<file path="src/rtl/mult_share_arbiter.sv">
// Round-robin front end sharing one start/done multiplier among N_REQ engines.
// Grants one job at a time, waits for done or timeout, returns a one-cycle response.
module mult_share_arbiter #(
    parameter int N_REQ   = 4,
    parameter int WIDTH   = 16,
    parameter int TIMEOUT = 64
) (
    input  logic                   clk,
    input  logic                   reset,
    input  logic [N_REQ-1:0]       req,
    input  logic [N_REQ*WIDTH-1:0] req_a,
    input  logic [N_REQ*WIDTH-1:0] req_b,
    output logic [N_REQ-1:0]       gnt,
    output logic [N_REQ-1:0]       rsp_valid,
    output logic [2*WIDTH-1:0]     rsp_product,
    output logic                   rsp_err,
    output logic                   busy,
    output logic                   mul_start,
    output logic [WIDTH-1:0]       mul_multiplicand,
    output logic [WIDTH-1:0]       mul_multiplier,
    input  logic [2*WIDTH-1:0]     mul_product,
    input  logic                   mul_done
);

    localparam int IW = (N_REQ > 1) ? $clog2(N_REQ) : 1;
    localparam int CW = $clog2(TIMEOUT + 1);

    typedef enum logic [1:0] {
        IDLE,
        WAIT,
        RESP
    } state_t;

    state_t               state_q;
    logic [IW-1:0]        ptr_q;
    logic [IW-1:0]        owner_q;
    logic [CW-1:0]        cnt_q;
    logic [N_REQ-1:0]     gnt_q;
    logic [N_REQ-1:0]     rsp_valid_q;
    logic [2*WIDTH-1:0]   rsp_product_q;
    logic                 rsp_err_q;
    logic                 mul_start_q;
    logic [WIDTH-1:0]     mul_a_q;
    logic [WIDTH-1:0]     mul_b_q;

    logic                 pick_vld;
    logic [IW-1:0]        pick_idx;
    logic [WIDTH-1:0]     pick_a;
    logic [WIDTH-1:0]     pick_b;
    logic [IW-1:0]        ptr_d;

    // Scan downward so the requester closest to the pointer is written last.
    always_comb begin
        pick_vld = 1'b0;
        pick_idx = '0;
        for (int k = N_REQ - 1; k >= 0; k--) begin
            if (req[(int'(ptr_q) + k) % N_REQ]) begin
                pick_vld = 1'b1;
                pick_idx = IW'((int'(ptr_q) + k) % N_REQ);
            end
        end
    end

    assign pick_a = req_a[int'(pick_idx) * WIDTH +: WIDTH];
    assign pick_b = req_b[int'(pick_idx) * WIDTH +: WIDTH];
    assign ptr_d  = IW'((int'(owner_q) + 1) % N_REQ);

    always_ff @(posedge clk) begin
        if (reset) begin
            state_q       <= IDLE;
            ptr_q         <= '0;
            owner_q       <= '0;
            cnt_q         <= '0;
            gnt_q         <= '0;
            rsp_valid_q   <= '0;
            rsp_product_q <= '0;
            rsp_err_q     <= 1'b0;
            mul_start_q   <= 1'b0;
            mul_a_q       <= '0;
            mul_b_q       <= '0;
        end else begin
            gnt_q       <= '0;
            rsp_valid_q <= '0;
            mul_start_q <= 1'b0;
            unique case (state_q)
                IDLE: begin
                    if (pick_vld) begin
                        owner_q   <= pick_idx;
                        mul_a_q   <= pick_a;
                        mul_b_q   <= pick_b;
                        gnt_q     <= N_REQ'(1) << pick_idx;
                        cnt_q     <= '0;
                        rsp_err_q <= 1'b0;
                        // A zero operand makes the product trivially zero.
                        if (pick_a != '0 && pick_b != '0) begin
                            mul_start_q <= 1'b1;
                            state_q     <= WAIT;
                        end else begin
                            rsp_product_q <= '0;
                            state_q       <= RESP;
                        end
                    end
                end
                WAIT: begin
                    cnt_q <= cnt_q + 1'b1;
                    if (mul_done) begin
                        rsp_product_q <= mul_product;
                        rsp_err_q     <= 1'b0;
                        state_q       <= RESP;
                    end else if (cnt_q == CW'(TIMEOUT - 1)) begin
                        rsp_product_q <= '0;
                        rsp_err_q     <= 1'b1;
                        state_q       <= RESP;
                    end
                end
                RESP: begin
                    rsp_valid_q <= N_REQ'(1) << owner_q;
                    ptr_q       <= ptr_d;
                    state_q     <= IDLE;
                end
                default: state_q <= IDLE;
            endcase
        end
    end

    assign gnt              = gnt_q;
    assign rsp_valid        = rsp_valid_q;
    assign rsp_product      = rsp_product_q;
    assign rsp_err          = rsp_err_q;
    assign busy             = (state_q != IDLE);
    assign mul_start        = mul_start_q;
    assign mul_multiplicand = mul_a_q;
    assign mul_multiplier   = mul_b_q;

endmodule

</file>
<file path="config.mk">
export PLATFORM = ihp-sg13g2
export DESIGN_NAME = mult_share_arbiter
export DESIGN_NICKNAME = d
export VERILOG_FILES = /design/src/rtl/mult_share_arbiter.sv
export SDC_FILE = /design/constraint.sdc
export NUM_CORES = 1
export LEC_CHECK = 0
export ABC_AREA = 1
export BUFFER_PORTS_ARGS = -buffer_cell sg13g2_buf_4
export CAP_MARGIN = 20
export CORE_ASPECT_RATIO = 2
export CORE_MARGIN = 20
export CORE_UTILIZATION = 41
export CTS_BUF_LIST = sg13g2_buf_8 sg13g2_buf_16
export CTS_CLUSTER_DIAMETER = 200
export DETAILED_ROUTE_END_ITERATION = 12
export MAX_ROUTING_LAYER = Metal4
export PLACE_DENSITY = 0.67
export SYNTH_ARGS = -nofsm -noshare
export SYNTH_HDL_FRONTEND = slang
export SYNTH_SLANG_ARGS = --single-unit
</file>
<file path="constraint.sdc">
create_clock -name clk -period 2.6 [get_ports clk]
set_clock_uncertainty 0.2 [all_clocks]
set_input_delay 0.26 -clock clk [delete_from_list [all_inputs] [get_ports clk]]
set_output_delay 0.26 -clock clk [all_outputs]
set_load 0.02 [all_outputs]
</file>
<file path="ihp-sg13g2_excerpts/config.mk">
# Some lines of ihp-sg13g2/config.mk
# The design's config.mk overrides what is set with ?=.
export DONT_USE_CELLS += \
sg13g2_lgcp_1 \
sg13g2_sighold \
sg13g2_slgcp_1 \
sg13g2_dfrbp_2
export IO_PLACER_V ?= Metal2
export IO_PLACER_H ?= Metal3
export MIN_ROUTING_LAYER    ?= Metal2
export MAX_ROUTING_LAYER    ?= Metal5
</file>
<file path="ihp-sg13g2_excerpts/tech.lef">
# Some lines of ihp-sg13g2/lef/sg13g2_tech.lef
LAYER Metal2
  TYPE ROUTING ;
  DIRECTION VERTICAL ;
  PITCH 0.48 ;
  WIDTH 0.20 ;
END Metal2
LAYER Metal3
  TYPE ROUTING ;
  DIRECTION HORIZONTAL ;
  PITCH 0.42 ;
  WIDTH 0.20 ;
END Metal3
LAYER Metal4
  TYPE ROUTING ;
  DIRECTION VERTICAL ;
  PITCH 0.48 ;
  WIDTH 0.20 ;
END Metal4
LAYER Metal5
  TYPE ROUTING ;
  DIRECTION HORIZONTAL ;
  PITCH 0.42 ;
  WIDTH 0.20 ;
END Metal5
# Some lines of ihp-sg13g2/lef/sg13g2_stdcell.lef
SITE CoreSite
  CLASS CORE ;
  SIZE 0.48 BY 3.78 ;
END CoreSite
</file>
<file path="ihp-sg13g2_excerpts/setRC.tcl">
# Some lines of ihp-sg13g2/setRC.tcl
# kohm/um and pF/um, for estimates until the routed wires are extracted.
set_layer_rc -layer Metal2 -resistance 2.53519E-03 -capacitance 1.69121E-04
set_layer_rc -layer Metal3 -resistance 1.54329E-03 -capacitance 1.82832E-04
set_layer_rc -layer Metal4 -resistance 6.31424E-04 -capacitance 1.66454E-04
set_layer_rc -layer Metal5 -resistance 6.84051E-04 -capacitance 8.57431E-05
set_wire_rc -signal -resistance 2.07259E-03 -capacitance 1.73072E-04
set_wire_rc -clock -resistance 2.48603E-03 -capacitance 1.44812E-04
</file>
<file path="ihp-sg13g2_excerpts/cells.lib">
/* Parts of the Liberty data used for synthesis and timing (excerpt, values as in the source). It
   holds, for a selection of cell families, the type with the most instances after synthesis of the
   first run. It also covers part of the worst setup path after layout of the first run. Some of
   that path's arcs have their delay table, with only the index points near the path's slews and
   loads. Of an arc's conditions, only those that set its delay on the path are kept. The other
   tables are samples, cut to their first index points. Other cells, attributes and tables are
   omitted. */
/* ihp-sg13g2/lib/sg13g2_stdcell_typ_1p20V_25C.lib */
library (sg13g2_stdcell_typ_1p20V_25C) {
  delay_model : table_lookup;
  capacitive_load_unit (1,pf);
  leakage_power_unit : "1pW";
  time_unit : "1ns";
  voltage_unit : "1V";
  nom_temperature : 25;
  nom_voltage : 1.2;
  operating_conditions (sg13g2_stdcell_typ_1p20V_25C) {
    process : 1;
    temperature : 25;
    voltage : 1.2;
  }
  lu_table_template (TIMING_DELAY_7x7ds1) {
    variable_1 : input_net_transition;
    variable_2 : total_output_net_capacitance;
  }
  power_lut_template (passive_POWER_7x1ds1) {
    variable_1 : input_transition_time;
  }
  cell (sg13g2_a21oi_1) {
    area : 9.072;
    pin (Y) {
      direction : "output";
      function : "!((A1*A2)+B1)";
      timing () {
        related_pin : "A2";
        timing_sense : negative_unate;
        timing_type : combinational;
        cell_rise (TIMING_DELAY_7x7ds1) {
          index_1 ("0.0186, 0.0966");
          index_2 ("0.001, 0.0234");
          values ( \
            "0.0549455, 0.186451", \
            "0.0831245, 0.219637" \
          );
        }
      }
    }
    pin (A1) {
      direction : "input";
      capacitance : 0.00301392;
    }
    pin (A2) {
      direction : "input";
      capacitance : 0.00304949;
    }
    pin (B1) {
      direction : "input";
      capacitance : 0.00287829;
    }
  }
  cell (sg13g2_buf_1) {
    area : 7.2576;
    pin (X) {
      direction : "output";
      function : "A";
      timing () {
        related_pin : "A";
        timing_sense : positive_unate;
        timing_type : combinational;
        cell_rise (TIMING_DELAY_7x7ds1) {
          index_1 ("0.0186, 0.0966, 0.174");
          index_2 ("0.001, 0.0234, 0.039");
          values ( \
            "0.0497009, 0.115315, 0.158891", \
            "0.0829743, 0.149228, 0.192875", \
            "0.103788, 0.170779, 0.214343" \
          );
        }
      }
    }
    pin (A) {
      direction : "input";
      capacitance : 0.00226339;
    }
  }
  cell (sg13g2_dfrbpq_1) {
    area : 48.9888;
    cell_leakage_power : 510.516;
    pin (Q) {
      direction : "output";
      function : "IQ";
      timing () {
        related_pin : "CLK";
        timing_sense : non_unate;
        timing_type : rising_edge;
        cell_fall (TIMING_DELAY_7x7ds1) {
          index_1 ("0.0186, 0.0966");
          index_2 ("0.001, 0.0234");
          values ( \
            "0.154285, 0.209118", \
            "0.191894, 0.246853" \
          );
        }
      }
    }
    pin (CLK) {
      direction : "input";
      capacitance : 0.00276968;
      internal_power () {
        rise_power (passive_POWER_7x1ds1) {
          index_1 ("0.0186, 0.0966");
          values ( \
            "0.0110468, 0.0106605" \
          );
        }
      }
    }
    pin (D) {
      direction : "input";
      capacitance : 0.00141962;
    }
    pin (RESET_B) {
      direction : "input";
      capacitance : 0.00508666;
    }
    ff (IQ,IQN) {
      clear : "RESET_B'";
      clocked_on : "CLK";
      next_state : "D";
    }
  }
  cell (sg13g2_inv_4) {
    area : 10.8864;
    pin (Y) {
      direction : "output";
      function : "!(A)";
      timing () {
        related_pin : "A";
        timing_sense : negative_unate;
        timing_type : combinational;
        cell_rise (TIMING_DELAY_7x7ds1) {
          index_1 ("0.0186, 0.0966, 0.174");
          index_2 ("0.001, 0.0936, 0.156");
          values ( \
            "0.01671, 0.0844096, 0.127816", \
            "0.031066, 0.126824, 0.17191", \
            "0.0379709, 0.16034, 0.210845" \
          );
        }
      }
    }
    pin (A) {
      direction : "input";
      capacitance : 0.0112211;
    }
  }
  cell (sg13g2_nand2_1) {
    area : 7.2576;
    cell_leakage_power : 81.2456;
    pin (Y) {
      direction : "output";
      function : "!(A*B)";
      timing () {
        related_pin : "A";
        timing_sense : negative_unate;
        timing_type : combinational;
        cell_rise (TIMING_DELAY_7x7ds1) {
          index_1 ("0.0186, 0.0966, 0.174");
          index_2 ("0.001, 0.0234, 0.039");
          values ( \
            "0.022718, 0.0868603, 0.130096", \
            "0.0437056, 0.129513, 0.174291", \
            "0.0541793, 0.163308, 0.213434" \
          );
        }
      }
    }
    pin (A) {
      direction : "input";
      capacitance : 0.00288593;
    }
    pin (B) {
      direction : "input";
      capacitance : 0.00297812;
    }
  }
  cell (sg13g2_nor2_1) {
    area : 7.2576;
    cell_leakage_power : 82.9235;
    pin (Y) {
      direction : "output";
      function : "!(A+B)";
      timing () {
        related_pin : "A";
        timing_sense : negative_unate;
        timing_type : combinational;
        cell_rise (TIMING_DELAY_7x7ds1) {
          index_1 ("0.0186, 0.0966");
          index_2 ("0.001, 0.0234");
          values ( \
            "0.0419479, 0.172917", \
            "0.0656106, 0.20404" \
          );
        }
      }
    }
    pin (A) {
      direction : "input";
      capacitance : 0.00304068;
    }
    pin (B) {
      direction : "input";
      capacitance : 0.00291906;
    }
  }
  cell (sg13g2_xor2_1) {
    area : 14.5152;
    pin (X) {
      direction : "output";
      function : "(A^B)";
      timing () {
        related_pin : "A";
        timing_sense : positive_unate;
        timing_type : combinational;
        when : "!B";
        cell_fall (TIMING_DELAY_7x7ds1) {
          index_1 ("0.0186, 0.0966, 0.174");
          index_2 ("0.001, 0.0234, 0.039");
          values ( \
            "0.0876569, 0.14919, 0.184604", \
            "0.116582, 0.179129, 0.214719", \
            "0.136023, 0.200303, 0.236138" \
          );
        }
      }
    }
    pin (A) {
      direction : "input";
      capacitance : 0.00574527;
    }
    pin (B) {
      direction : "input";
      capacitance : 0.00513561;
    }
  }
}
</file>
Yosys cells after proc, flatten, opt, wreduce, memory -nomap -nowiden
Index checks and enable logic that the tools add are counted.
{"block": "op_classes", "n_eq_ne": 6, "reduce_logical": 16, "mux": 36, "bitwise": 6, "order_cmp": 4, "shifts": 4, "n_addsub": 5}
{"cell": "32-bit 2-to-1 mux", "n": 4}
{"cell": "64-bit by 7-bit variable part select with 16-bit output", "n": 2}
{"cell": "32-bit case mux with 2 select lines", "n": 1}
{"cell": "16-bit nonzero test", "n": 2}
{"cell": "2-bit 2-to-1 mux", "n": 8}
{"cell": "1-bit 2-to-1 mux", "n": 15}
{"cell": "7-bit case mux with 2 select lines", "n": 1}
{"cell": "3-bit by 4-bit less-than comparator with 1-bit output (second input constant)", "n": 3}
{"cell": "1-bit binary-select mux with 2-bit select", "n": 4}
{"cell": "2-bit OR reduction", "n": 4}
{"cell": "1-bit by 2-bit << shifter with 4-bit output (first input constant)", "n": 2}
{"cell": "7-bit by 1-bit adder with 7-bit output (second input constant)", "n": 1}
{"cell": "7-bit by 6-bit equality test with 1-bit output (second input constant)", "n": 1}
{"cell": "7-bit 2-to-1 mux", "n": 1}
{"cell": "2-bit AND reduction", "n": 3}
{"cell": "2-bit by 1-bit adder with 2-bit output (second input constant)", "n": 2}
{"cell": "2-bit adder (second input constant)", "n": 2}
{"cell": "2-bit inequality test (second input constant)", "n": 2}
{"cell": "2-bit case mux with 2 select lines", "n": 1}
{"cell": "4-bit AND reduction", "n": 1}
{"cell": "2-bit nonzero test", "n": 2}
{"cell": "1-bit bitwise AND (first input constant)", "n": 3}
{"cell": "2-bit by 3-bit less-than comparator with 1-bit output (second input constant)", "n": 1}
{"cell": "3-bit inequality test (second input constant)", "n": 1}
{"cell": "other kinds (8)", "n": 10}
{"block": "totals", "wordCells": 88, "inputBits": 167, "output_inout_bits": 75, "register_bits": 87}

Depth between registers and ports, before layout
Gate-level depths: netlist of the first run.
{"block": "logic_depth", "depth_word": 16, "ltp_mapped": 29, "ltp_nobuf": 22}

Worst setup path before layout of the first run
Ideal clock, no wire load.
{"block": "synth_timing", "path_type": "reg-to-reg", "from": "reg ptr_q[0]", "to": "reg rsp_product_q[6], in the netlist rsp_product[6]", "arrival_ps": 1881, "setup_time_ps": 119, "path_buffers": 8, "required_ps": 2281, "synth_period_minus_slack_ps": 2200, "path_stages_with_launch": 28, "setup_slack_ps": 400, "path_cell_list": "dfrbpq_1 > buf_16 > xor2_1 > nand2_1 > nand2_2 > nand2_2 > nand3_1 > buf_8 > nand2_2 > buf_16 > inv_8 > buf_16 > buf_16 > nand2b_2 > nand3_1 > nand2_2 > nor2_2 > nand2_1 > nor2_2 > nand2_2 > nand3_1 > buf_8 > nand2_2 > inv_4 > buf_8 > buf_16 > nor2_2 > nor2_2"}
{"block": "synth_between", "elab_chain_len": 13, "word_cells_on_any_way": 30, "classes_between": "3 x add/sub; 2 x eq/ne; 2 x shift; 19 x mux; 4 x reduce/logical"}
{"item": "from (decl)", "line": "35", "text": "logic [IW-1:0] ptr_q;"}
{"item": "from (signal assigned)", "line": "118", "text": "ptr_q <= ptr_d;"}
{"item": "2-bit adder", "line": "57, 59"}
{"item": "1-bit binary-select mux with 2-bit select", "line": "57", "text": "if (req[(int'(ptr_q) + k) % N_REQ]) begin"}
{"item": "1-bit 2-to-1 mux (not written as such) (2 in a row)", "line": "57"}
{"item": "2-bit 2-to-1 mux (4 in a row)", "line": "57"}
{"item": "64-bit by 7-bit variable part select with 16-bit output (on tied branches)", "line": "64, 65"}
{"item": "16-bit nonzero test", "line": "95", "text": "if (pick_a != '0 && pick_b != '0) begin"}
{"item": "1-bit logical AND", "line": "95"}
{"item": "2-bit inequality test (no line)"}
{"item": "4-bit AND reduction (no line) (*)"}
{"item": "to (signal assigned)", "line": "107", "text": "rsp_product_q <= mul_product;"}
{"item": "to (decl)", "line": "40", "text": "logic [2*WIDTH-1:0] rsp_product_q;"}
Mark *: on every way between the ends. The rest lies on a longest branch, timed or not. The select of a mux whose other input is x is not followed.
A chain may end at the register's enable or synchronous reset.

Final worst setup path of the first run
{"block": "layout_timing", "from": "reg ptr_q[0]", "to": "reg rsp_product_q[27], in the netlist rsp_product[27]"}
Same word-level chain as after synthesis.

The excerpt's cells in the synthesized netlist of the first run
{"cell": "nand2_1", "n": 145, "area_um2": 1052.4}
{"cell": "dfrbpq_1", "n": 87, "area_um2": 4262.0}
{"cell": "nor2_1", "n": 70, "area_um2": 508.0}
{"cell": "buf_1", "n": 21, "area_um2": 152.4}
{"cell": "a21oi_1", "n": 12, "area_um2": 108.9}
{"cell": "xor2_1", "n": 1, "area_um2": 14.5}
{"cell": "inv_4", "n": 1, "area_um2": 10.9}
{"cell": "types not in the excerpt (23)", "n": 438, "area_um2": 4508.8}
{"cell": "all cells", "n": 775, "area_um2": 10617.9}

Cell delays on the worst setup path of the routed design of the first run
Loads are pin plus wire capacitance. Wire resistance can move a delay away from a plain table lookup.
{"block": "layout_path_start", "path_type": "reg-to-reg", "launch_clk_at_ns": 0.2926}
{"cell": "dfrbpq_1", "arc": "CLK to Q", "edges": "rise to fall", "input_wire_delay_ns": 0.0000, "in_slew_ns": 0.0286, "load_cap_pF": 0.0104, "arc_delay_ns": 0.1820}
{"cell": "buf_8", "arc": "A to X", "edges": "fall to fall", "input_wire_delay_ns": 0.0001, "in_slew_ns": 0.0403, "load_cap_pF": 0.0656, "arc_delay_ns": 0.0957}
{"cell": "xor2_1", "arc": "A to X", "edges": "fall to fall", "input_wire_delay_ns": 0.0011, "in_slew_ns": 0.0393, "load_cap_pF": 0.0129, "arc_delay_ns": 0.1280}
{"cell": "buf_1", "arc": "A to X", "edges": "fall to fall", "input_wire_delay_ns": 0.0001, "in_slew_ns": 0.0971, "load_cap_pF": 0.0054, "arc_delay_ns": 0.0966}
{"cell": "a21oi_1", "arc": "A2 to Y", "edges": "fall to rise", "input_wire_delay_ns": 0.0001, "in_slew_ns": 0.0284, "load_cap_pF": 0.0156, "arc_delay_ns": 0.1443}
{"cell": "a21oi_2", "arc": "A1 to Y", "edges": "rise to fall", "input_wire_delay_ns": 0.0003, "in_slew_ns": 0.1518, "load_cap_pF": 0.0303, "arc_delay_ns": 0.1559}
{"cell": "inv_4", "arc": "A to Y", "edges": "fall to rise", "input_wire_delay_ns": 0.0008, "in_slew_ns": 0.1222, "load_cap_pF": 0.0409, "arc_delay_ns": 0.0781}
{"cell": "buf_8", "arc": "A to X", "edges": "rise to rise", "input_wire_delay_ns": 0.0002, "in_slew_ns": 0.0653, "load_cap_pF": 0.0367, "arc_delay_ns": 0.0925}
{"cell": "buf_2", "arc": "A to X", "edges": "rise to rise", "input_wire_delay_ns": 0.0005, "in_slew_ns": 0.0325, "load_cap_pF": 0.0395, "arc_delay_ns": 0.1216}
{"cell": "buf_1", "arc": "A to X", "edges": "rise to rise", "input_wire_delay_ns": 0.0001, "in_slew_ns": 0.0893, "load_cap_pF": 0.0086, "arc_delay_ns": 0.1024}
{"cell": "nand3_1", "arc": "C to Y", "edges": "rise to fall", "input_wire_delay_ns": 0.0001, "in_slew_ns": 0.0456, "load_cap_pF": 0.0063, "arc_delay_ns": 0.0985}
{"cell": "nand2_2", "arc": "B to Y", "edges": "fall to rise", "input_wire_delay_ns": 0.0001, "in_slew_ns": 0.0764, "load_cap_pF": 0.0120, "arc_delay_ns": 0.0617}
{"cell": "nor2_2", "arc": "B to Y", "edges": "rise to fall", "input_wire_delay_ns": 0.0000, "in_slew_ns": 0.0478, "load_cap_pF": 0.0035, "arc_delay_ns": 0.0309}
{"cell": "nand2_1", "arc": "A to Y", "edges": "fall to rise", "input_wire_delay_ns": 0.0000, "in_slew_ns": 0.0231, "load_cap_pF": 0.0096, "arc_delay_ns": 0.0490}
{"cell": "nor2_2", "arc": "B to Y", "edges": "rise to fall", "input_wire_delay_ns": 0.0001, "in_slew_ns": 0.0514, "load_cap_pF": 0.0063, "arc_delay_ns": 0.0363}
{"cell": "nand2_2", "arc": "B to Y", "edges": "fall to rise", "input_wire_delay_ns": 0.0000, "in_slew_ns": 0.0246, "load_cap_pF": 0.0087, "arc_delay_ns": 0.0377}
{"cell": "nand3_1", "arc": "B to Y", "edges": "rise to fall", "input_wire_delay_ns": 0.0001, "in_slew_ns": 0.0311, "load_cap_pF": 0.0220, "arc_delay_ns": 0.1856}
{"cell": "buf_2", "arc": "A to X", "edges": "fall to fall", "input_wire_delay_ns": 0.0004, "in_slew_ns": 0.2000, "load_cap_pF": 0.0222, "arc_delay_ns": 0.1570}
{"cell": "buf_8", "arc": "A to X", "edges": "fall to fall", "input_wire_delay_ns": 0.0003, "in_slew_ns": 0.0508, "load_cap_pF": 0.0334, "arc_delay_ns": 0.0897}
{"cell": "nand3_1", "arc": "A to Y", "edges": "fall to rise", "input_wire_delay_ns": 0.0005, "in_slew_ns": 0.0282, "load_cap_pF": 0.0059, "arc_delay_ns": 0.0430}
{"cell": "nand2_1", "arc": "A to Y", "edges": "rise to fall", "input_wire_delay_ns": 0.0001, "in_slew_ns": 0.0572, "load_cap_pF": 0.0061, "arc_delay_ns": 0.0649}
{"cell": "nor2_1", "arc": "A to Y", "edges": "fall to rise", "input_wire_delay_ns": 0.0001, "in_slew_ns": 0.0600, "load_cap_pF": 0.0029, "arc_delay_ns": 0.0660}
{"block": "layout_path_end", "arrival_ns": 2.4150, "required_ns": 2.5724, "setup_slack_ns": 0.1574}

==> flow_summary.json, run 1 <==
{
  "startpoint_type": "register",
  "grt_pass1_wl_um": 44000,
  "hold_path_class": "input pin to register",
  "fmax_mhz": 409,
  "path_clk_slew_ns": 0.03,
  "antenna_found_initial": 0,
  "place_hpwl_um": 25500,
  "worst_setup_path_end_kind": "register",
  "final_common_cell": "buf_4",
  "track_usage": 0.136,
  "startpoint": "ptr_q[0]",
  "initial_core_util": 0.420,
  "postRouteAntennaNets": 0,
  "crit_path_end": "rsp_product[27]",
  "synth.top_cell.area_share": 0.401,
  "setup_viol": 0,
  "post_dp_cell_area_um2": 14800,
  "cts_tree": "done",
  "power.ir.vdd_worst_mv": 8.66,
  "finalCritPeriodShare": 0.939,
  "post-synth-top-area-cell": "dfrbpq_1",
  "grt_max_degree": 17,
  "path_class": "register to register",
  "num-fill-cells": 1385,
  "p_switching_mw": 1.66,
  "status": "finished with violations",
  "wl_per_cell_um": 25.2,
  "netlist_top_cells_area": "dfrbpq_1 40%, nand2_1 9.9%, nand3_1 8.5%",
  "drt_pass1_iterations": 4,
  "cap_violations": 0,
  "synthCells": 775,
  "synthFlopType": "dfrbpq_1",
  "syn_to_final_growth_pct": 50.5,
  "vias": 5965,
  "worstPathRequired_ns": 2.57,
  "clock_latency_ns": 0.29,
  "synth_cell_types": 30,
  "dieArea_um2": 41200,
  "final_cell_mix": "245 x buf_4, 133 x nand2_1, 99 x nand3_1",
  "clock-sinks": 87,
  "avgSynthCellArea_um2": 13.7,
  "reg2reg_depth": 21,
  "portBuffers": 241,
  "worstPathMaxFanout": 8,
  "slew_headroom": 0.845,
  "r2r-end": "rsp_product[27]",
  "drc": 0,
  "gp_congestion": 0.813,
  "rows": 59,
  "setup_ws_ns": 0.157,
  "multi_input_area_um2": 5220,
  "ys_ff_latch": 87,
  "drt_wl_total_um": 29900,
  "overflow": 0,
  "antenna_cells": 0,
  "drive_above_1_share": 0.342,
  "io_pins": 242,
  "hold_viol": 0,
  "worstMarginPinSlew_ns": 0.389,
  "synth.yosys.warnings": 1,
  "core-area_um2": 25300,
  "comb_power_share": 0.369,
  "final_nets": 1346,
  "numCtsBuffers": 17,
  "p_int_mw": 4.12,
  "ys_seq_area_frac": 0.401,
  "period_needed_ns": 2.44,
  "tap_cells": 0,
  "avgViaCountPerCell": 5.03,
  "total_power_mw": 5.78,
  "first_iter_violations": 297,
  "arrival_ns": 2.42,
  "sequentialPowerShare": 0.394,
  "maxSlewViolCount": 0,
  "final_area_um2": 16000,
  "power.leakage_nw": 702,
  "reg2reg_slack_ns": 0.16,
  "die_w_um": 154,
  "swShare": 0.287,
  "r2r_start": "ptr_q[0]",
  "die_h_um": 268,
  "register_area_um2": 4260,
  "violations": "fanout limit",
  "cts_root_buffer": "buf_8",
  "clkPwrFrac": 0.237,
  "cts-htree-levels": 4,
  "clock_path_buffers": 2,
  "grt_pass1_vias": 6042,
  "post-place-ws_ns": 0.0275,
  "power_density_nw_per_um2": 362,
  "drv_fanout": 1,
  "synth_area_um2": 10600
}
## power by group through the flow
stage / logic, mW / clock network, mW / registers [mW]
CTS: 2.00 / 1.39 / 2.28
global placement: 1.98 / 0 / 2.29
global route: 2.33 / 1.45 / 2.30
finish: 2.13 / 1.37 / 2.28
detailed placement: 1.99 / 0 / 2.30
floorplan: 1.15 / 0 / 2.41
## critical path, cell delays in order (launching register included)
cell	delay [ns]
dfrbpq_1	0.18
buf_8	0.10
xor2_1	0.13
buf_1	0.10
a21oi_1	0.14
a21oi_2	0.16
inv_4	0.08
buf_8	0.09
buf_2	0.12
buf_1	0.10
nand3_1	0.10
nand2_2	0.06
nor2_2	0.03
nand2_1	0.05
nor2_2	0.04
nand2_2	0.04
nand3_1	0.19
buf_2	0.16
buf_8	0.09
nand3_1	0.04
nand2_1	0.06
nor2_1	0.07
## through the flow
stage	hold slack (ns)	instances	TNS [ns]	utilization
3_5_place_dp	0.0796	1138	0	0.585
3_3_place_gp	0.0725	1138	0	0.585
4_1_cts	0.00816	1165	0	0.618
2_1_floorplan	0.0646	861	0	-
6_report	0.0179	1186	0	0.633
5_1_grt	0.00906	1186	-0.101	0.633
## worst min path at each step
| stage | startpoint | endpoint | slack [ns] | depth (start not counted) |
|---|---|---|---|---|
| finish | mul_done | rsp_err | 0.02 | 4 |
| global route | mul_done | rsp_err | 0.009 | 4 |
| CTS | mul_done | rsp_err | 0.008 | 4 |
| detailed placement | cnt_q[3] | cnt_q[3] | 0.08 | 2 |
| global placement | cnt_q[2] | cnt_q[2] | 0.07 | 2 |
| floorplan | cnt_q[2] | cnt_q[2] | 0.06 | 2 |
## cell families (layout without fill, tap and decap cells)
family	count (synthesis)	in the layout	synth area share
compound gates	54	54	0.0470
flops	87	87	0.401
simple gates	519	519	0.436
xor+xnor	3	3	0.00410
buf+inv	111	436	0.111
other cells	1	87	0.000684
## flip-flops by register name, summed over array words and instances, names as in the netlist
name and flops:
cnt_q 7, gnt 4, mul_multiplicand 16, mul_multiplier 16
mul_start 1, owner_q 2, ptr_q 2, rsp_err 1
rsp_product 32, rsp_valid 4, state_q 2
## Yosys cell counts (6+ instances only)
library cell / instances
nand2_1: 145
nand3_1: 99
dfrbpq_1: 87
nand2b_1: 85
nor2_1: 70
inv_1: 57
o21ai_1: 40
nor2_2: 38
nand2_2: 27
buf_1: 21
nand3b_1: 21
nand2b_2: 19
a21oi_1: 12
buf_8: 12
buf_2: 10
nor3_1: 7
buf_16: 6
## per-layer routing
layer | vias to the layer above | wire length (um) | global-route usage
Metal5 | - | 0 | -
Metal4 | 0 | 1370 | 0.00482
Metal3 | 120 | 13900 | 0.159
Metal2 | 2605 | 14600 | 0.237
Metal1 | 3240 | - | -
## what timing repair did
item,4_1_cts,5_1_grt
endpoints found under the hold margin,5,0
setup endpoints to repair,0,33
hold buffers,1,0
setup buffers,0,21
resized for setup,0,46
## layout make-up
cell class	count	share of cell area
clock buffer	17	0.0469
clock inverter	9	0.00307
inverter	61	0.0230
tie	87	0.0395
sequential	87	0.267
multi-input combinational	576	0.327
timing repair buffer	349	0.294
No activity file was read; power rests on OpenSTA's default activity.
==> run 2: changes to the inputs <==
ABC_AREA = not set   (was 1)
PLACE_DENSITY = 0.7   (was 0.67)
==> flow_summary.json, run 2 <==
{
  "r2r-end": "rsp_product[17]",
  "wl_per_cell_um": 28.8,
  "reg2reg_slack_ns": 0.28,
  "maxSlewViolCount": 0,
  "synth_cell_types": 34,
  "power.leakage_nw": 559,
  "drive_above_1_share": 0.319,
  "overflow": 0,
  "drc": 0,
  "power.ir.vdd_worst_mv": 3.56,
  "r2r_start": "ptr_q[0]",
  "avgViaCountPerCell": 5.48,
  "largest_reg_flops": 32,
  "grt_max_degree": 17,
  "synth.yosys.warnings": 1,
  "tap_cells": 0,
  "status": "finished with violations",
  "worst_setup_path_end_kind": "register",
  "violations": "fanout limit",
  "setup_ws_ns": 0.275,
  "ys_ff_latch": 87,
  "period_needed_ns": 2.32,
  "clock_path_buffers": 2,
  "vias": 4879,
  "core-area_um2": 21300,
  "multi_input_area_um2": 4170,
  "hold_viol": 0,
  "wl_metal2_um": 12900,
  "grt_pass1_wl_um": 39500,
  "fmax_mhz": 430,
  "cap_violations": 0,
  "die_h_um": 249,
  "synth_area_um2": 8980,
  "netlist_top_cells_area": "dfrbpq_1 47%, mux4_1 14%, nand2_1 8.5%",
  "startpoint_type": "register",
  "rows": 54,
  "synthTopCellsByCount": "105 x nand2_1, 87 x dfrbpq_1, 45 x a21oi_1",
  "synthCells": 496,
  "arrival_ns": 2.29,
  "metal4_wirelength_um": 418,
  "post-synth-top-count-cell": "nand2_1",
  "finalCritPeriodShare": 0.894,
  "track_usage": 0.139,
  "wl_metal3_um": 12300,
  "total_power_mw": 4.28,
  "numCtsBuffers": 17,
  "setup_viol": 0,
  "final_common_cell": "buf_4",
  "crit_path_end": "rsp_product[17]",
  "syn_to_final_growth_pct": 60.7,
  "die_w_um": 145,
  "drt_pass1_iterations": 4,
  "clock_latency_ns": 0.29,
  "final_cell_mix": "245 x buf_4, 105 x nand2_1, 87 x dfrbpq_1, 87 x tiehi",
  "register_area_um2": 4260,
  "synth_comb_area_leader": "simple AND/OR/NAND/NOR gates",
  "worstPathMaxFanout": 8,
  "synth-compound-area-share": 0.125,
  "synth_simple_gate_area_frac": 0.201,
  "ys_seq_area_frac": 0.475,
  "path_class": "register to register",
  "io_pins": 242,
  "drv_fanout": 1,
  "slew_headroom": 0.761,
  "initial_core_util": 0.422,
  "synth.top_cell.area_share": 0.475,
  "portBuffers": 241,
  "rsz0062_at_grt": "no",
  "startpoint": "ptr_q[0]",
  "avgSynthCellArea_um2": 18.1,
  "num-fill-cells": 1001,
  "fin_util": 0.679,
  "antenna_cells": 0,
  "cts_root_buffer": "buf_8",
  "worstMarginPinSlew_ns": 0.598,
  "path_clk_slew_ns": 0.03,
  "post-place-ws_ns": -0.0116,
  "antenna_found_initial": 0,
  "clock-sinks": 87,
  "cts-htree-levels": 4,
  "cts_tree": "done",
  "final_nets": 1051,
  "dieArea_um2": 36000,
  "gp_congestion": 0.862,
  "muxShareOfSynthArea": 0.136,
  "synthXorXnorAreaFrac": 0.00162,
  "post-synth-top-area-cell": "dfrbpq_1",
  "reg2reg_depth": 11,
  "hold_path_class": "input pin to register",
  "postRouteAntennaNets": 0,
  "synthFlopType": "dfrbpq_1",
  "drt_wl_total_um": 25600,
  "whs_ns": 0.00742,
  "place_hpwl_um": 21700,
  "timing.setup.tns_ns": 0,
  "power_density_nw_per_um2": 296,
  "grt_pass1_vias": 5351,
  "worstPathRequired_ns": 2.57,
  "first_iter_violations": 245
}
run 2: worst max-delay path: stages (launching register included):
cell and delay, ns:
dfrbpq_1 0.22, nand2b_1 0.10, nand3_1 0.11, a21oi_2 0.15, buf_8 0.12, buf_2 0.20
mux4_1 0.30, nor4_2 0.16, nand4_1 0.19, nand2_2 0.14, buf_1 0.20, o21ai_1 0.11
run 2: how the worst min path moves through the flow:
| stage | from | endpoint | depth (start not counted) |
|---|---|---|---|
| after detailed placement | mul_multiplicand[14] | mul_multiplicand[14] | 2 |
| after global routing | mul_product[17] | rsp_product[17] | 3 |
| final | mul_product[17] | rsp_product[17] | 3 |
| after CTS | mul_product[17] | rsp_product[17] | 3 |
| after floorplan | cnt_q[5] | cnt_q[5] | 2 |
| after global placement | mul_multiplicand[2] | mul_multiplicand[2] | 2 |
run 2: stage by stage:
step	area [um2]	instances
global placement	13100	835
floorplan	9600	582
finish	14400	891
detailed placement	13100	835
CTS	14400	890
global route	14400	891
run 2: final cells by class:
| type | instances | area share |
|---|---|---|
| clock buffer | 17 | 0.0519 |
| tie | 87 | 0.0438 |
| inverter | 11 | 0.00415 |
| clock inverter | 9 | 0.00340 |
| sequential | 87 | 0.295 |
| multi-input combinational | 354 | 0.289 |
| timing repair buffer | 326 | 0.312 |
run 2: cells by family (layout without fill, tap and decap cells):
family | Yosys count | count (layout)
and+or+nand+nor | 205 | 205
AOI/OAI and AO/OA | 116 | 116
DFF | 87 | 87
buffers and inverters | 54 | 363
muxes | 32 | 32
other | 1 | 87
xor gates and xnor gates | 1 | 1
run 2: routing by layer:
metal   vias up  share of wire  GRT usage
Metal3       84           0.48      0.165
Metal4        0          0.016          0
Metal2     2238           0.50      0.244
Metal5        -              0          -
Metal1     2557              -          -
run 2: repair_timing:
| action | CTS | global route |
|---|---|---|
| hold buffers | 29 | 0 |
| gates resized for setup | 0 | 1 |
| setup endpoints to repair | 0 | 15 |
| setup buffers | 0 | 1 |
| hold endpoints to repair | 29 | 0 |
run 2: report_power, final:
part	switching [mW]	internal, mW
registers	0.0591	1.99
clock network	0.416	0.930
logic	0.410	0.472
total	0.885	3.39
==> run 3: changes to the inputs <==
PLACE_DENSITY = 0.73   (was 0.7)
clock period = 1.9 ns   (was 2.6 ns; I/O delays follow)
==> flow_summary.json, run 3 (same netlist as run 2, synthesis figures left out) <==
{
  "grtUsagemetal4": 0.00336,
  "path_cells": "nor2b_2 -> or3_1 -> a21oi_2 -> buf_8 -> buf_16 -> buf_1 -> mux4_1 -> nor4_2 -> nand4_1 -> buf_2 -> nand2_2 -> buf_8 -> buf_16 -> o21ai_1",
  "grt_max_degree": 17,
  "path_class": "register to register",
  "worstMarginPinSlew_ns": 0.331,
  "final_common_cell": "buf_4",
  "reg2reg_slack_ns": -0.11,
  "antenna_cells": 0,
  "total_power_mw": 6.01,
  "die_w_um": 145,
  "cts-htree-levels": 4,
  "core-area_um2": 21300,
  "cp_num_buf_inv": 6,
  "grt_pass1_vias": 5476,
  "syn_to_final_growth_pct": 72.1,
  "power.leakage_nw": 521,
  "drive_above_1_share": 0.321,
  "tap_cells": 0,
  "postRouteAntennaNets": 0,
  "startpoint_type": "register",
  "drt_pass1_iterations": 4,
  "violations": "fanout limit, setup timing",
  "slew_headroom": 0.868,
  "hold_viol": 0,
  "track_usage": 0.150,
  "period_needed_ns": 2.01,
  "portBuffers": 241,
  "top_usage_layer": "Metal2",
  "hold_path_class": "input pin to register",
  "io_pins": 242,
  "timing.setup.tns_ns": -3.16,
  "power_density_nw_per_um2": 389,
  "numCtsBuffers": 17,
  "clock_path_buffers": 2,
  "finalCritPeriodShare": 1.06,
  "first_iter_violations": 291,
  "avgViaCountPerCell": 5.50,
  "setup_ws_ns": -0.114,
  "place_hpwl_um": 23400,
  "dieArea_um2": 36000,
  "largest_reg_flops": 32,
  "max_stage_delay_ns": 0.27,
  "power.ir.vdd_worst_mv": 11.1,
  "grt_pass1_wl_um": 42100,
  "gp_congestion": 0.860,
  "wl_per_cell_um": 29.2,
  "rsz0062_at_grt": "yes",
  "rows": 54,
  "drt_wl_total_um": 28100,
  "cts_root_buffer": "buf_8",
  "maxSlewViolCount": 0,
  "antenna_found_initial": 0,
  "crit_slowest_cell": "mux4_1",
  "fmax_mhz": 497,
  "worst_setup_path_end_kind": "register",
  "final_nets": 1124,
  "drv_fanout": 1,
  "drc": 0,
  "clock_latency_ns": 0.30,
  "initial_core_util": 0.422,
  "worstPathRequired_ns": 1.87,
  "cap_violations": 0,
  "grt_use_metal2": 0.282,
  "cts_tree": "done",
  "use_metal3": 0.161,
  "num-fill-cells": 910,
  "worstPathMaxFanout": 8,
  "status": "finished with violations",
  "clock-sinks": 87,
  "setup_viol": 35,
  "final_cell_mix": "246 x buf_4, 105 x nand2_1, 90 x buf_1",
  "cpLargestDelayFamily": "buffers and inverters",
  "path_clk_slew_ns": 0.03,
  "overflow": 0,
  "die_h_um": 249,
  "vias": 5305,
  "arrival_ns": 1.99
}
run 3: what timing repair did:
item / CTS / global route
setup buffers: 7 / 14
endpoints found under the hold margin: 35 / 0
resized for setup: 11 / 11
endpoints found under the setup margin: 35 / 35
pin swaps: 25 / 16
hold buffers: 34 / 0
run 3: worst register-to-register path: stages (launching register included):
cell	delay (ns)
dfrbpq_2	0.19
nor2b_2	0.03
or3_1	0.14
a21oi_2	0.09
buf_8	0.11
buf_16	0.10
buf_1	0.09
mux4_1	0.27
nor4_2	0.10
nand4_1	0.14
buf_2	0.11
nand2_2	0.07
buf_8	0.10
buf_16	0.07
o21ai_1	0.07
run 3: metrics by stage:
stage / util / worst slack, ns / cells / cell area [um2] / hold WS, ns
final: 0.726 / -0.114 / 964 / 15400 / 0.0817
after global routing: 0.726 / -0.220 / 964 / 15400 / 0.0645
after CTS: 0.719 / -0.153 / 953 / 15300 / 0.0618
after detailed placement: 0.647 / -0.304 / 886 / 13800 / 0.0962
after global placement: 0.647 / -0.225 / 886 / 13800 / 0.0873
after floorplan: - / 0.0153 / 582 / 9600 / 0.0912
run 3: final cells by class:
cell class | instances | area [um2] | share of cell area
multi-input cells | 354 | 4170 | 0.270
repair buffers | 399 | 5510 | 0.357
tie cells | 87 | 631 | 0.0409
flip-flops and latches | 87 | 4270 | 0.276
clock inverters | 9 | 49.0 | 0.00317
clock buffers | 17 | 749 | 0.0485
inverters | 11 | 59.9 | 0.00388
run 3: routing by layer:
metal   part of all wire  up-vias  wire length (um)
Metal3              0.44      147             12500
Metal4             0.030        0               840
Metal2              0.53     2439             14800
Metal1                 -     2719                 -
Metal5                 0        -                 0
run 3: worst paths after layout:
path | start | to | depth (start not counted)
worst max-delay path | ptr_q[0] | rsp_product[14] | 14
worst max register to register | ptr_q[0] | rsp_product[14] | 14
worst min register to register | mul_multiplicand[15] | mul_multiplicand[15] | 2
worst min-delay path | req_a[7] | mul_multiplicand[7] | 4
run 3: where the power goes:
| part | switching [mW] | total, mW | internal (mW) |
|---|---|---|---|
| sequential | 0.0835 | 2.80 | 2.72 |
| clock | 0.579 | 1.85 | 1.27 |
| combinational | 0.604 | 1.36 | 0.754 |
| total | 1.27 | 6.01 | 4.75 |
